<file path="config.mk">
export PLATFORM = ihp-sg13g2
export DESIGN_NAME = fifo_wr_arbiter
export DESIGN_NICKNAME = d
export VERILOG_FILES = /design/src/rtl/fifo_arb_pkg.sv /design/src/rtl/rr_pick.sv /design/src/rtl/fifo_wr_arbiter.sv
export SDC_FILE = /design/constraint.sdc
export NUM_CORES = 1
export LEC_CHECK = 0
export BUFFER_PORTS_ARGS = -buffer_cell sg13g2_buf_1
export CAP_MARGIN = 30
export CORE_AREA = 20 20 83 86
export DETAILED_ROUTE_END_ITERATION = 7
export DIE_AREA = 0 0 103 106
export PLACE_DENSITY_LB_ADDON = 0.3
export SETUP_SLACK_MARGIN = 0.02
export SLEW_MARGIN = 20
export SYNTH_ARGS = -nofsm -noshare
export SYNTH_HDL_FRONTEND = slang
export SYNTH_HIERARCHICAL = 1
export SYNTH_SLANG_ARGS = --single-unit
</file>
<file path="constraint.sdc">
create_clock -name clk -period 5.8 [get_ports clk]
set_clock_uncertainty 0.15 [all_clocks]
set_input_delay 1.74 -clock clk [delete_from_list [all_inputs] [get_ports clk]]
set_output_delay 1.74 -clock clk [all_outputs]
set_load 0.02 [all_outputs]
</file>
<file path="src/rtl/fifo_arb_pkg.sv">
// Shared types and helpers for the FIFO write-port arbiter.
package fifo_arb_pkg;

  typedef enum logic {IDLE = 1'b0, OWN = 1'b1} arb_state_t;

  localparam int STAT_W = 16;

  function automatic int idx_w(input int n);
    return (n <= 2) ? 1 : $clog2(n);
  endfunction

endpackage

</file>
<file path="src/rtl/rr_pick.sv">
// Rotating-priority encoder: first set bit of req at or after start, modulo N.
module rr_pick
  import fifo_arb_pkg::*;
#(
  parameter int N  = 4,
  parameter int IW = idx_w(N)
) (
  input  logic [N-1:0]  req,
  input  logic [IW-1:0] start,
  output logic          found,
  output logic [IW-1:0] idx
);

  always_comb begin
    int c;
    logic [IW-1:0] ci;
    c = 0;
    ci = '0;
    found = 1'b0;
    idx = '0;
    // Walk from farthest offset to nearest so the nearest hit wins.
    for (int i = N - 1; i >= 0; i--) begin
      c = (int'(start) + i) % N;
      ci = IW'(c);
      if (req[ci]) begin
        found = 1'b1;
        idx = ci;
      end
    end
  end

endmodule

</file>
<file path="src/rtl/fifo_wr_arbiter.sv">
// Round-robin arbiter with burst lock in front of a shared FIFO write port.
// Optional per-requester grant counters are built when FIFO_ARB_STATS_EN is defined.
module fifo_wr_arbiter
  import fifo_arb_pkg::*;
#(
  parameter int NUM_REQ    = 4,
  parameter int DATA_WIDTH = 8,
  parameter int MAX_BURST  = 4
) (
  input  logic                          clk,
  input  logic                          rst,
  input  logic [NUM_REQ-1:0]            req,
  input  logic [NUM_REQ*DATA_WIDTH-1:0] req_data,
  output logic [NUM_REQ-1:0]            ack,
  output logic                          fifo_wr,
  output logic [DATA_WIDTH-1:0]         fifo_data,
  input  logic                          fifo_full,
  output logic [idx_w(NUM_REQ)-1:0]     owner,
  output logic                          busy
`ifdef FIFO_ARB_STATS_EN
  ,
  input  logic                          stats_clr,
  output logic [NUM_REQ*STAT_W-1:0]     gnt_cnt
`endif
);

  localparam int IW = idx_w(NUM_REQ);
  localparam int BW = $clog2(MAX_BURST + 1);
  localparam logic [BW-1:0] MAX_B = BW'(MAX_BURST);

  arb_state_t     state;
  logic [BW-1:0]  beat_cnt;
  logic [IW-1:0]  rr_ptr;

  logic           pick_found;
  logic [IW-1:0]  pick_idx;
  logic           cont;
  logic           win_vld;
  logic [IW-1:0]  win;
  logic           grant;
  logic           new_acq;

  rr_pick #(.N(NUM_REQ), .IW(IW)) u_pick (
    .req   (req),
    .start (rr_ptr),
    .found (pick_found),
    .idx   (pick_idx)
  );

  always_comb begin
    cont    = (state == OWN) && req[owner] && (beat_cnt < MAX_B);
    win     = cont ? owner : pick_idx;
    win_vld = cont || pick_found;
    grant   = win_vld && !fifo_full && !rst;
    new_acq = (state == IDLE) || (win != owner) || (beat_cnt == MAX_B);
  end

  always_comb begin
    ack = '0;
    fifo_data = '0;
    if (grant) ack[win] = 1'b1;
    for (int i = 0; i < NUM_REQ; i++) begin
      if (grant && (win == IW'(i))) fifo_data = req_data[i*DATA_WIDTH +: DATA_WIDTH];
    end
  end

  assign fifo_wr = grant;

  always_ff @(posedge clk) begin
    if (rst) begin
      state    <= IDLE;
      owner    <= '0;
      beat_cnt <= '0;
      rr_ptr   <= '0;
      busy     <= 1'b0;
    end else if (grant) begin
      if (new_acq) begin
        state    <= OWN;
        busy     <= 1'b1;
        owner    <= win;
        beat_cnt <= BW'(1);
        rr_ptr   <= (win == IW'(NUM_REQ - 1)) ? '0 : win + 1'b1;
      end else begin
        beat_cnt <= beat_cnt + 1'b1;
      end
    end else if (!fifo_full && (state == OWN)) begin
      // Nothing requesting at all: give up ownership.
      state    <= IDLE;
      busy     <= 1'b0;
      owner    <= '0;
      beat_cnt <= '0;
    end
  end

`ifdef FIFO_ARB_STATS_EN
  logic [STAT_W-1:0] cnt_q [NUM_REQ];

  always_ff @(posedge clk) begin
    for (int i = 0; i < NUM_REQ; i++) begin
      if (rst || stats_clr) cnt_q[i] <= '0;
      else if (ack[i] && (cnt_q[i] != {STAT_W{1'b1}})) cnt_q[i] <= cnt_q[i] + 1'b1;
    end
  end

  for (genvar g = 0; g < NUM_REQ; g++) begin : g_cnt
    assign gnt_cnt[g*STAT_W +: STAT_W] = cnt_q[g];
  end
`endif

endmodule

</file>
== Word level (Yosys, flattened, before mapping) ==
Cells that the tools add are included.
Widths: inputs -> output; s select.
Cells by class
  $add $sub $neg: 5
  magnitude comparators: 8
  equality and inequality tests: 6
  mux-type cells: 36
  bitwise operators: 1
  reduce and logical (&&, ||, !) cells: 19
Operators with widths (number)
  $mux 8: 4
  $lt 2x3->1 const B: 6
  $mux 2: 9
  $mux 1: 13
  $bmux 1 s2: 5
  $logic_and 1x1->1: 10
  $mux 3: 3
  $add 2x1->2 const B: 2
  $add 2x2->2 const B: 2
  $eq 2x2->1 const B: 2
  $mux 4: 1
  $reduce_and 2->1: 2
  $add 3x1->3 const B: 1
  $eq 3x3->1 const B: 1
  $logic_or 1x1->1: 3
  $lt 3x3->1 const B: 1
  $demux 1 s2: 1
  $eq 2x1->1 const B: 1
  $ge 2x1->1 const B: 1
  $logic_not 1->1: 2
  $logic_not 2->1: 1
  $ne 2x1->1 const B: 1
  $ne 2x2->1: 1
  $reduce_bool 2->1: 1
  $not 1->1: 1
Storage, ports and cells
  register bits: 8
  bits of input ports: 39
  word-level logic and storage cells: 79

== Longest topological paths before layout ==
Gate-level depths: netlist (run 1).
  depth in word-level cells: 15
  mapped depth: 10

== Hierarchy ==
Netlist (run 1), hierarchy kept.
Modules (own cells, without submodules)
  fifo_wr_arbiter: instances 1, cells an instance 122, area each 1586.9 sq um, seq. area each 391.9 sq um
  rr_pick: instances 1, cells an instance 12, area each 130.6 sq um, seq. area each 0.0 sq um

== Worst setup path after synthesis (run 1) ==
No wires, ideal clock.
  path kind: input-to-output
  start point: in req[3]
  end point: out fifo_data[1]
  arrival: 2815 ps
  path slack: 1095 ps
  stages: 8
  cell sequence: nand3b_1 > o21ai_1 > a221oi_1 > and2_1 > nand4_1 > a21oi_2 > a22oi_1 > nand2_1
On the way
  elaborated cells on any way between the ends: 36
RTL lines
  from (decl): line fifo_wr_arbiter.sv:12  | input logic [NUM_REQ-1:0] req,
  $bmux 1 s2: line rr_pick.sv:25  | if (req[ci]) begin
  $mux 1 (implied by the code): line rr_pick.sv:25
  $mux 2 (3 in series): line rr_pick.sv:25
  $mux 2 *: line rr_pick.sv:25
  named net pick_idx[1]: line fifo_wr_arbiter.sv:36  | logic [IW-1:0] pick_idx;
  $mux 2 *: line fifo_wr_arbiter.sv:52  | win = cont ? owner : pick_idx;
  $logic_not 2->1: line fifo_wr_arbiter.sv:63  | if (grant && (win == IW'(i))) fifo_data = req_data[i*DATA_WIDTH +: DATA_WIDTH];
  $logic_and 1x1->1: line fifo_wr_arbiter.sv:63
  $mux 8 (3 in series): line fifo_wr_arbiter.sv:63
  $mux 8 *: line fifo_wr_arbiter.sv:63
  to (decl): line fifo_wr_arbiter.sv:16  | output logic [DATA_WIDTH-1:0] fifo_data,
The timed path passes the listed nets; every way through them passes the cells marked *. The select of a mux whose other input is x is not followed.

== Worst setup path in the final report (run 1) ==
  start point: in req[3]
  end point: out fifo_data[2]
The elaborated chain is that of the path after synthesis.

==> metrics.md, run 1 <==
| Metric | Value |
|---|---|
| Status | `completed` |
| Worst-path fanout max | `8` |
| Vias per inst | `5.781` |
| Setup_tns | `0 ps` |
| Post_cts resized | `0` |
| Crit path DAT | `3260 ps` |
| Synth Area per Inst | `12.82 um^2` |
| # Post-CTS Setup Buffers | `0` |
| Final ANT Viol Nets | `0` |
| Power Dens Cells | `84.35 nW/um^2` |
| Die area | `10920 um^2` |
| # DRC | `0` |
| Seq/Total Area, Yosys | `0.2282` |
| Area growth from synthesis to layout | `22.91%` |
| Io pins | `55` |
| GRT overflow | `0` |
| Root Driver | `buf_2` |
| DR pass1 iterations | `4` |
| Reg2Reg Setup Slack | `3990 ps` |
| Critical R2R Launch | `rr_ptr[1]` |
| Worst hold path class | `reg2reg` |
| Leak | `109.8 nW` |
| Setup Crit Path Kind | `in2out` |
| Slew Viols, Final | `0` |
| Max rail drop VDD | `0.0009668 V` |
| Clock tree from TritonCTS | `done` |
| Crit path launch | `req[3]` |
| Routed wire per std cell | `23.08 um` |
| Diode count | `0` |
| Cell Area, Placed | `2085 um^2` |
| Antenna violations before repair | `0` |
| Ys Warns | `4` |
| Mapped cell area | `1718 um^2` |
| Vias in the first global route | `1139` |
| First-pass GRT wire length | `7120 um` |
| DIE WIDTH | `103 um` |
| Worst-skew pair later-pin latency | `150 ps` |
| CTS Buffer Depth | `2` |
| Row cnt | `16` |
| Setup ws final | `649.3 ps` |
| Netlist cell types | `32` |
| CP Launch Type | `input port` |
| Post-DP HPWL | `3908 um` |
| Via count | `1133` |
| Area of the multi-input gates | `1187 um^2` |
| Nets | `237` |
| Hold Buf Count CTS | `0` |
| WL final | `4523 um` |
| Starting Density | `0.4553` |
| Clock Sinks | `8` |
| CP Data Required Time | `3910 ps` |
| 1st-iter DRT viols | `107` |
| Unrepaired setup endpoints after global routing | `no` |
| Worst reg2reg path endpoint | `rr_ptr[0]` |
| Fmax achieved | `0.1941 GHz` |
| Most used DFF post-synth | `dfrbpq_1` |
| Register area | `391.9 um^2` |
| Slew @ Worst Pin | `383.2 ps` |
| Place WS | `654.2 ps` |
| Min Hold Slack | `216.4 ps` |
| Final period utilization | `0.8881` |
| # Taps | `0` |
| Tmin final | `5151 ps` |
| # setup viols final | `0` |
| Maxcap violations | `0` |
| Total GRT Usage | `0.05770` |
| Port bufs | `54` |
| Cts bufs inserted | `3` |
| Max-fanout violation count | `0` |
| Largest net degree at the start of global routing | `9` |
| Core ar. | `3774 um^2` |
| Mapped Cells | `134` |
| Seq cells post-synth | `8` |
| Relative slew slack | `0.8472` |
| Worst Setup End Kind | `output pin` |
| CP endpoint | `fifo_data[2]` |
| Reg2Reg Depth | `9` |
| Reg clk slew, reported paths | `50 ps` |
| Finished Cell Area | `2112 um^2` |
| H-tree levels | `1` |
| Fraction of layout cells with a size suffix above 1 | `0.07143` |
| Die Y | `106 um` |
| Final hold vios | `0` |
| GP Congestion | `0.6182` |
| Fillers | `229` |
cells by family (layout without fill, tap and decap cells):
kind of cell / count (synthesis) / in the layout / synth area share
other cells: 1 / 8 / 0.004226
buf+inv: 11 / 66 / 0.07712
compound gates: 42 / 42 / 0.2595
xor+xnor: 4 / 4 / 0.03381
mux: 7 / 7 / 0.07712
flops: 8 / 8 / 0.2282
simple gates: 61 / 61 / 0.3201
worst max-delay path, cell delays in order:
cell and delay, ps:
buf_1 120, nand3b_1 100, o21ai_1 50, a221oi_1 290
and2_1 190, nand4_1 160, a21oi_2 110, buf_1 190
a22oi_1 100, o21ai_1 50, buf_1 140
cell usage in the layout, fill, tap and decap left out, types with 2 or more instances in the layout:
| cell type | synthesis | routed |
|---|---|---|
| a21oi_2 | 3 | 3 |
| inv_1 | 5 | 5 |
| nand2b_1 | 8 | 8 |
| a22oi_1 | 19 | 19 |
| tiehi | 1 | 8 |
| nor2b_2 | 3 | 3 |
| and2_1 | 3 | 3 |
| xnor2_1 | 2 | 2 |
| nor3_1 | 4 | 4 |
| buf_2 | 1 | 3 |
| dfrbpq_1 | 8 | 8 |
| nand4_1 | 2 | 2 |
| o21ai_1 | 9 | 9 |
| mux2_2 | 3 | 3 |
| a221oi_1 | 2 | 2 |
| nand2_1 | 11 | 11 |
| mux2_1 | 4 | 4 |
| nor2b_1 | 4 | 4 |
| or2_1 | 2 | 2 |
| buf_1 | 1 | 58 |
| xor2_1 | 2 | 2 |
| nor2_1 | 12 | 12 |
| nand3_1 | 5 | 5 |
| and3_1 | 3 | 3 |
| a21oi_1 | 8 | 8 |
per-layer routing:
| layer | vias up | global-route usage | routed length (um) |
|---|---|---|---|
| Metal1 | 607 | - | - |
| Metal2 | 503 | 0.1333 | 1946 |
| Metal3 | 23 | 0.1017 | 2456 |
| Metal4 | 0 | 0 | 119 |
| Metal5 | - | 0 | 0 |
registers in the layout, summed over array words and instances (netlist names):
signal,flops
rr_ptr,2
owner,2
beat_cnt,3
state,1
worst min path at each step:
stage	cells after the start	startpoint	endpoint	slack, ps
floorplan	2	beat_cnt[1]	beat_cnt[1]	170
global placement	2	beat_cnt[1]	beat_cnt[1]	190
detailed placement	2	beat_cnt[1]	beat_cnt[1]	200
CTS	2	beat_cnt[1]	beat_cnt[1]	220
global route	2	beat_cnt[1]	beat_cnt[1]	250
finish	2	beat_cnt[1]	beat_cnt[1]	220
synthesized netlist by cell type (3+ instances only):
| cell | instances | area, um^2 |
|---|---|---|
| a21oi_1 | 8 | 72.58 |
| a21oi_2 | 3 | 43.55 |
| a22oi_1 | 19 | 206.1 |
| and2_1 | 3 | 27.22 |
| and3_1 | 3 | 38.10 |
| buf_4 | 3 | 43.55 |
| dfrbpq_1 | 8 | 391.9 |
| inv_1 | 5 | 27.22 |
| mux2_1 | 4 | 72.58 |
| mux2_2 | 3 | 59.88 |
| nand2_1 | 11 | 79.83 |
| nand2b_1 | 8 | 72.58 |
| nand3_1 | 5 | 45.36 |
| nor2_1 | 12 | 87.09 |
| nor2b_1 | 4 | 36.29 |
| nor2b_2 | 3 | 38.10 |
| nor3_1 | 4 | 36.29 |
| o21ai_1 | 9 | 81.65 |
metrics by stage:
stage	util	power [mW]	instances
floorplan	-	0.1388	141
global placement	0.5524	0.1545	193
finish	0.5596	0.1781	196
global route	0.5596	0.1892	196
CTS	0.5596	0.1785	196
detailed placement	0.5524	0.1567	193
power by group:
| group | internal (mW) | switching [mW] | total [mW] |
|---|---|---|---|
| sequential | 0.0801 | 0.00433 | 0.0845 |
| clock | 0.0102 | 0.0119 | 0.0223 |
| combinational | 0.0322 | 0.0392 | 0.0714 |
| total | 0.123 | 0.0554 | 0.178 |
layout make-up:
type	instances	area share
sequential	8	0.1856
inverter	5	0.01289
tie	8	0.02749
multi-input combinational	114	0.5619
clock buffer	3	0.01289
timing repair buffer	58	0.1993
(Power assumes the default switching activity.)
==> inputs of run 2 (changes only) <==
Settings changed: ABC_AREA set to 1.
==> metrics.md, run 2 <==
| Metric | Value |
|---|---|
| Largest net degree at the start of global routing | `9 (unchanged)` |
| Reg clk slew, reported paths | `50 ps (about the same)` |
| Status | `completed` |
| Area growth from synthesis to layout | `27.06%` |
| Routed wire per std cell | `21.81 um (-5.5%)` |
| Relative slew slack | `0.8805 (+0.03334)` |
| Antenna violations before repair | `0 (unchanged)` |
| Clock Sinks | `8 (unchanged)` |
| CP Launch Type | `input port` |
| Finished Cell Area | `2096 um^2 (-0.77%)` |
| Commonest non-fill, non-tap cells in the layout | `buf_1, nand2_1, a22oi_1, nor2_1, nand2_2` |
| Core ar. | `3774 um^2 (unchanged)` |
| GP Congestion | `0.5538 (-10%)` |
| Synth Area per Inst | `11.53 um^2 (-10%)` |
| WL final | `4581 um (+1.3%)` |
| Post-DP HPWL | `4055 um (+3.8%)` |
| DIE WIDTH | `103 um (unchanged)` |
| Seq/Total Area, Yosys | `0.2377 (+0.009527)` |
| Biggest registers after layout | `beat_cnt (3), owner (2), rr_ptr (2)` |
| Leak | `109.6 nW (-0.15%)` |
| Die Y | `106 um (unchanged)` |
| Fillers | `245 (+7.0%)` |
| CP Data Required Time | `3910 ps (about the same)` |
| 1st-iter DRT viols | `100 (-6.5%)` |
| H-tree levels | `1 (unchanged)` |
| Worst Setup End Kind | `output pin` |
| Ys Warns | `4 (unchanged)` |
| Placed Instances | `207 (+7.3%)` |
| Cts bufs inserted | `3 (unchanged)` |
| Vias in the first global route | `1088 (-4.5%)` |
| CTS Buffer Depth | `2 (unchanged)` |
| Synth area leaders | `dfrbpq_1, nand2_1, a22oi_1` |
| Tot Pwr | `0.2609 mW (+46%)` |
| Starting Density | `0.4370 (-0.01827)` |
| Nets | `251 (+5.9%)` |
| # Post-CTS Setup Buffers | `0 (unchanged)` |
| Most used DFF post-synth | `dfrbpq_1` |
| Worst-path fanout max | `8 (unchanged)` |
| Setup ws final | `611.6 ps (-37.69 ps)` |
| Commonest non-fill, non-tap cell in the layout | `buf_1` |
| Place WS | `630.2 ps (-23.98 ps)` |
| Non-Filler Instances | `210 (+7.1%)` |
| Max-fanout violation count | `0 (unchanged)` |
| Total GRT Usage | `0.05751 (-0.0001927)` |
| # DRC | `0 (unchanged)` |
| Hold Buf Count CTS | `0 (unchanged)` |
| Fmax achieved | `0.1927 GHz (-0.73%)` |
| Port bufs | `54 (unchanged)` |
| Setup Crit Path Kind | `in2out` |
| DR pass1 iterations | `4 (unchanged)` |
| Final ANT Viol Nets | `0 (unchanged)` |
| Slew Viols, Final | `0 (unchanged)` |
| Cell Area, Placed | `2068 um^2 (-0.78%)` |
| Max FFs per register | `3 (unchanged)` |
| Tmin final | `5188 ps (+37.69 ps)` |
| Clock tree from TritonCTS | `done` |
| Min Hold Slack | `197.0 ps (-19.39 ps)` |
| Maxcap violations | `0 (unchanged)` |
| Die area | `10920 um^2 (unchanged)` |
| Slew @ Worst Pin | `299.6 ps (-83.60 ps)` |
| Vias per inst | `5.395 (-6.7%)` |
| # setup viols final | `0 (unchanged)` |
| Worst-skew pair later-pin latency | `160 ps (about the same)` |
| Crit path DAT | `3300 ps (+40 ps)` |
| Row cnt | `16 (unchanged)` |
| Power Dens Cells | `124.5 nW/um^2 (+48%)` |
| Post_cts resized | `0 (unchanged)` |
| Mapped Cells | `143 (+6.7%)` |
| Yosys top cell area share | `0.2377 (+0.009527)` |
| Final hold vios | `0 (unchanged)` |
| Most flops, register | `beat_cnt` |
| Seq cells post-synth | `8 (unchanged)` |
| Most frequent cell after synthesis | `nand2_1` |
| Unrepaired setup endpoints after global routing | `no` |
| Synth top cells by count | `nand2_1, a22oi_1, nor2_1` |
| GRT overflow | `0 (unchanged)` |
| # Taps | `0 (unchanged)` |
| Final period utilization | `0.8946 (+0.006499)` |
| Io pins | `55 (unchanged)` |
| Root Driver | `buf_2` |
| Post-layout util | `0.5553 (-0.004327)` |
| First-pass GRT wire length | `6955 um (-2.3%)` |
| Max rail drop VDD | `0.002404 V (+150%)` |
| Mapped cell area | `1649 um^2 (-4.0%)` |
| Netlist cell types | `24 (-25%)` |
| Setup_tns | `0 ps (unchanged)` |
| Fraction of layout cells with a size suffix above 1 | `0.1381 (+0.06667)` |
| Worst hold path class | `reg2reg` |
| Diode count | `0 (unchanged)` |
| Via count | `1133 (unchanged)` |
| Area leader, netlist | `dfrbpq_1` |
## run 2: cell types whose count changed after synthesis, sizes merged, moves of 5 or more
cell and change:
nor2 +6, nand2 +35, inv +8, mux2 -7, nand2b -5
## run 2: worst paths after layout
| kind | start | endpoint | slack, ps | cells after the start |
|---|---|---|---|---|
| max | req[2] | fifo_data[4] | 610 | 13 |
| min | state | state | 200 | 2 |
| max reg2reg | rr_ptr[0] | rr_ptr[1] | 3830 | 18 |
| min reg2reg | state | state | 200 | 2 |
## run 2: routing by layer
metal | global-route usage | share of wire | routed length [um] | up-vias
Metal5 | 0 | 0 | 0 | -
Metal3 | 0.06912 | 0.32 | 1447 | 38
Metal4 | 0.001839 | 0.046 | 209 | 0
Metal1 | - | - | - | 612
Metal2 | 0.1761 | 0.64 | 2924 | 483
## run 2: power by group
| part | switching, mW | internal, mW |
|---|---|---|
| clock | 0.0121 | 0.0102 |
| combinational | 0.0960 | 0.0506 |
| sequential | 0.00679 | 0.0851 |
## run 2: area by class of cell
type / count / area (um^2) / share of cell area
clock buffers: 3 / 27.22 / 0.01299
inverters: 13 / 87.09 / 0.04156
multi-input cells: 119 / 1103 / 0.5264
flip-flops and latches: 8 / 391.9 / 0.1870
tie cells: 8 / 58.06 / 0.02771
repair buffers: 59 / 428.2 / 0.2043
## run 2: critical path: stages
cell and delay [ps]:
buf_1 90, nand2_1 80, nand2_2 70, a21oi_1 80, o21ai_1 200, nand2_1 100, o21ai_1 110, nand2_1 200
nor2_2 100, buf_1 180, a22oi_1 130, nand2_1 70, buf_1 130
## run 2: cells by family (layout without fill, tap and decap cells)
group           after synthesis  count (layout)  share of synthesized area
simple gates                 87              87                     0.4600
compound gates               29              29                     0.1823
other cells                   1               8                   0.004402
flops                         8               8                     0.2377
xor+xnor                      3               3                    0.02641
buf+inv                      15              75                    0.08914
==> inputs of run 3 (changes only) <==
Settings changed: CORE_AREA 20 20 83 86 to unset, CORE_MARGIN set to 20, CORE_UTILIZATION set to 30, DIE_AREA 0 0 103 106 to unset, PLACE_DENSITY_LB_ADDON 0.3 to unset.
==> metrics.md, run 3 (synthesized netlist as in run 2, its figures left out) <==
| Metric | Value |
|---|---|
| Crit path DAT | `3220 ps (-80 ps)` |
| Commonest non-fill, non-tap cell in the layout | `buf_1` |
| Die Y | `114.1 um (+7.7%)` |
| Setup Crit Path Kind | `in2out` |
| Largest net degree at the start of global routing | `9 (unchanged)` |
| Row cnt | `18 (+2)` |
| Die area | `13030 um^2 (+19%)` |
| Routed wire per std cell | `20.24 um (-7.2%)` |
| Most flops, register | `beat_cnt` |
| Starting Density | `0.3279 (-0.1091)` |
| Root Driver | `buf_4` |
| Io pins | `55 (unchanged)` |
| Crit path launch | `req[3]` |
| Relative slew slack | `0.8821 (+0.001630)` |
| Slew @ Worst Pin | `295.5 ps (-4.087 ps)` |
| # Post-CTS Setup Buffers | `0 (unchanged)` |
| Worst hold path class | `reg2reg` |
| Area growth from synthesis to layout | `28.05%` |
| Clock Sinks | `8 (unchanged)` |
| CP endpoint | `fifo_data[4]` |
| CP Launch Type | `input port` |
| Clock tree from TritonCTS | `done` |
| Port bufs | `54 (unchanged)` |
| Maxcap violations | `0 (unchanged)` |
| Fraction of layout cells with a size suffix above 1 | `0.1381 (unchanged)` |
| Worst Setup End Kind | `output pin` |
| Max-fanout violation count | `0 (unchanged)` |
| Fillers | `349 (+42%)` |
| Final hold vios | `0 (unchanged)` |
| Unrepaired setup endpoints after global routing | `no` |
| Total GRT Usage | `0.04651 (-0.01100)` |
| Post_cts resized | `0 (unchanged)` |
| Leak | `186.0 nW (+70%)` |
| Cts bufs inserted | `3 (unchanged)` |
| Vias per inst | `5.176 (-4.1%)` |
| Max rail drop VDD | `0.001409 V (-41%)` |
| 1st-iter DRT viols | `58 (-42%)` |
| Reg2Reg Setup Slack | `3840 ps (about the same)` |
| Post-layout util | `0.4199 (-0.1354)` |
| Reg2Reg Depth | `20 (+2)` |
| Worst-path fanout max | `7 (-1)` |
| Vias in the first global route | `1160 (+6.6%)` |
| GP Congestion | `0.6424 (+16%)` |
| Hold Buf Count CTS | `0 (unchanged)` |
| Tmin final | `5109 ps (-79.15 ps)` |
| Final period utilization | `0.8809 (-0.01365)` |
| Critical R2R Launch | `rr_ptr[0]` |
| CTS Buffer Depth | `2 (unchanged)` |
| # Taps | `0 (unchanged)` |
| Post-DP HPWL | `3757 um (-7.4%)` |
| Max FFs per register | `3 (unchanged)` |
| Antenna violations before repair | `0 (unchanged)` |
| Via count | `1087 (-4.1%)` |
| Power Dens Cells | `126.4 nW/um^2 (+1.5%)` |
| GRT overflow | `0 (unchanged)` |
| Nets | `251 (unchanged)` |
| DIE WIDTH | `114.1 um (+11%)` |
| Worst-skew pair later-pin latency | `160 ps (about the same)` |
| Hold Path Stages | `2 (unchanged)` |
| # setup viols final | `0 (unchanged)` |
| WL final | `4250 um (-7.2%)` |
| Biggest registers after layout | `beat_cnt (3), owner (2), rr_ptr (2)` |
| Reg clk slew, reported paths | `40 ps (about the same)` |
| Setup_tns | `0 ps (unchanged)` |
| CP Data Required Time | `3910 ps (about the same)` |
| Worst reg2reg path endpoint | `rr_ptr[1]` |
| Diode count | `0 (unchanged)` |
| Fmax achieved | `0.1957 GHz (+1.5%)` |
| # DRC | `0 (unchanged)` |
| H-tree levels | `1 (unchanged)` |
| Status | `completed` |
| DR pass1 iterations | `4 (unchanged)` |
| First-pass GRT wire length | `6739 um (-3.1%)` |
| Slew Viols, Final | `0 (unchanged)` |
| Core ar. | `5030 um^2 (+33%)` |
| Commonest non-fill, non-tap cells in the layout | `buf_1, nand2_1, a22oi_1, nor2_1, nand2_2` |
| Final ANT Viol Nets | `0 (unchanged)` |
## run 3: cell count changes in the layout (fill, tap and decap cells not counted)
cell and delta:
buf_2 -3, buf_4 +3
## run 3: critical path, stage by stage
cell     delay [ps]
buf_1            80
nand2_1          60
nand3_1          60
nand3_1         240
o21ai_1         270
nand2_1         180
nor2_2          130
buf_1           160
a22oi_1         110
nand2_1          60
buf_1           120
## run 3: per-stage QoR
stage,hold WS (ps),setup WS [ps],cells,cell area (um^2),power [mW]
after global routing,203.1,490.2,210,2112,0.2885
after CTS,188.9,697.6,210,2112,0.2688
final,185.3,690.7,210,2112,0.2669
after detailed placement,178.4,700.3,207,2068,0.2371
after global placement,178.5,732.0,207,2068,0.2372
after floorplan,147.3,1070,150,1700,0.2062
## run 3: worst min-delay path by stage
stage	end	slack, ps	start
after CTS	beat_cnt[1]	190	beat_cnt[1]
after floorplan	beat_cnt[0]	150	beat_cnt[0]
after global routing	beat_cnt[1]	200	beat_cnt[1]
final	beat_cnt[0]	190	beat_cnt[0]
after global placement	beat_cnt[1]	180	beat_cnt[1]
after detailed placement	beat_cnt[1]	180	beat_cnt[1]
## run 3: cell type report
| cell class | instances | area (um^2) | share of cell area |
|---|---|---|---|
| multi-input combinational | 119 | 1103 | 0.5223 |
| timing repair buffer | 59 | 428.2 | 0.2027 |
| sequential | 8 | 391.9 | 0.1856 |
| inverter | 13 | 87.09 | 0.04124 |
| tie | 8 | 58.06 | 0.02749 |
| clock buffer | 3 | 43.55 | 0.02062 |
## run 3: layer usage
| layer | vias up | routed length, um | share of wire | GRT usage |
|---|---|---|---|---|
| Metal1 | 614 | - | - | - |
| Metal2 | 456 | 1726 | 0.41 | 0.09425 |
| Metal3 | 17 | 2453 | 0.58 | 0.09143 |
| Metal4 | 0 | 70 | 0.016 | 0 |
| Metal5 | - | 0 | 0 | 0 |
## run 3: power by group
group          internal [mW]  total, mW  switching (mW)
clock                 0.0189     0.0308          0.0118
combinational         0.0506      0.144          0.0929
sequential            0.0854     0.0925         0.00718
total                  0.155      0.267           0.112
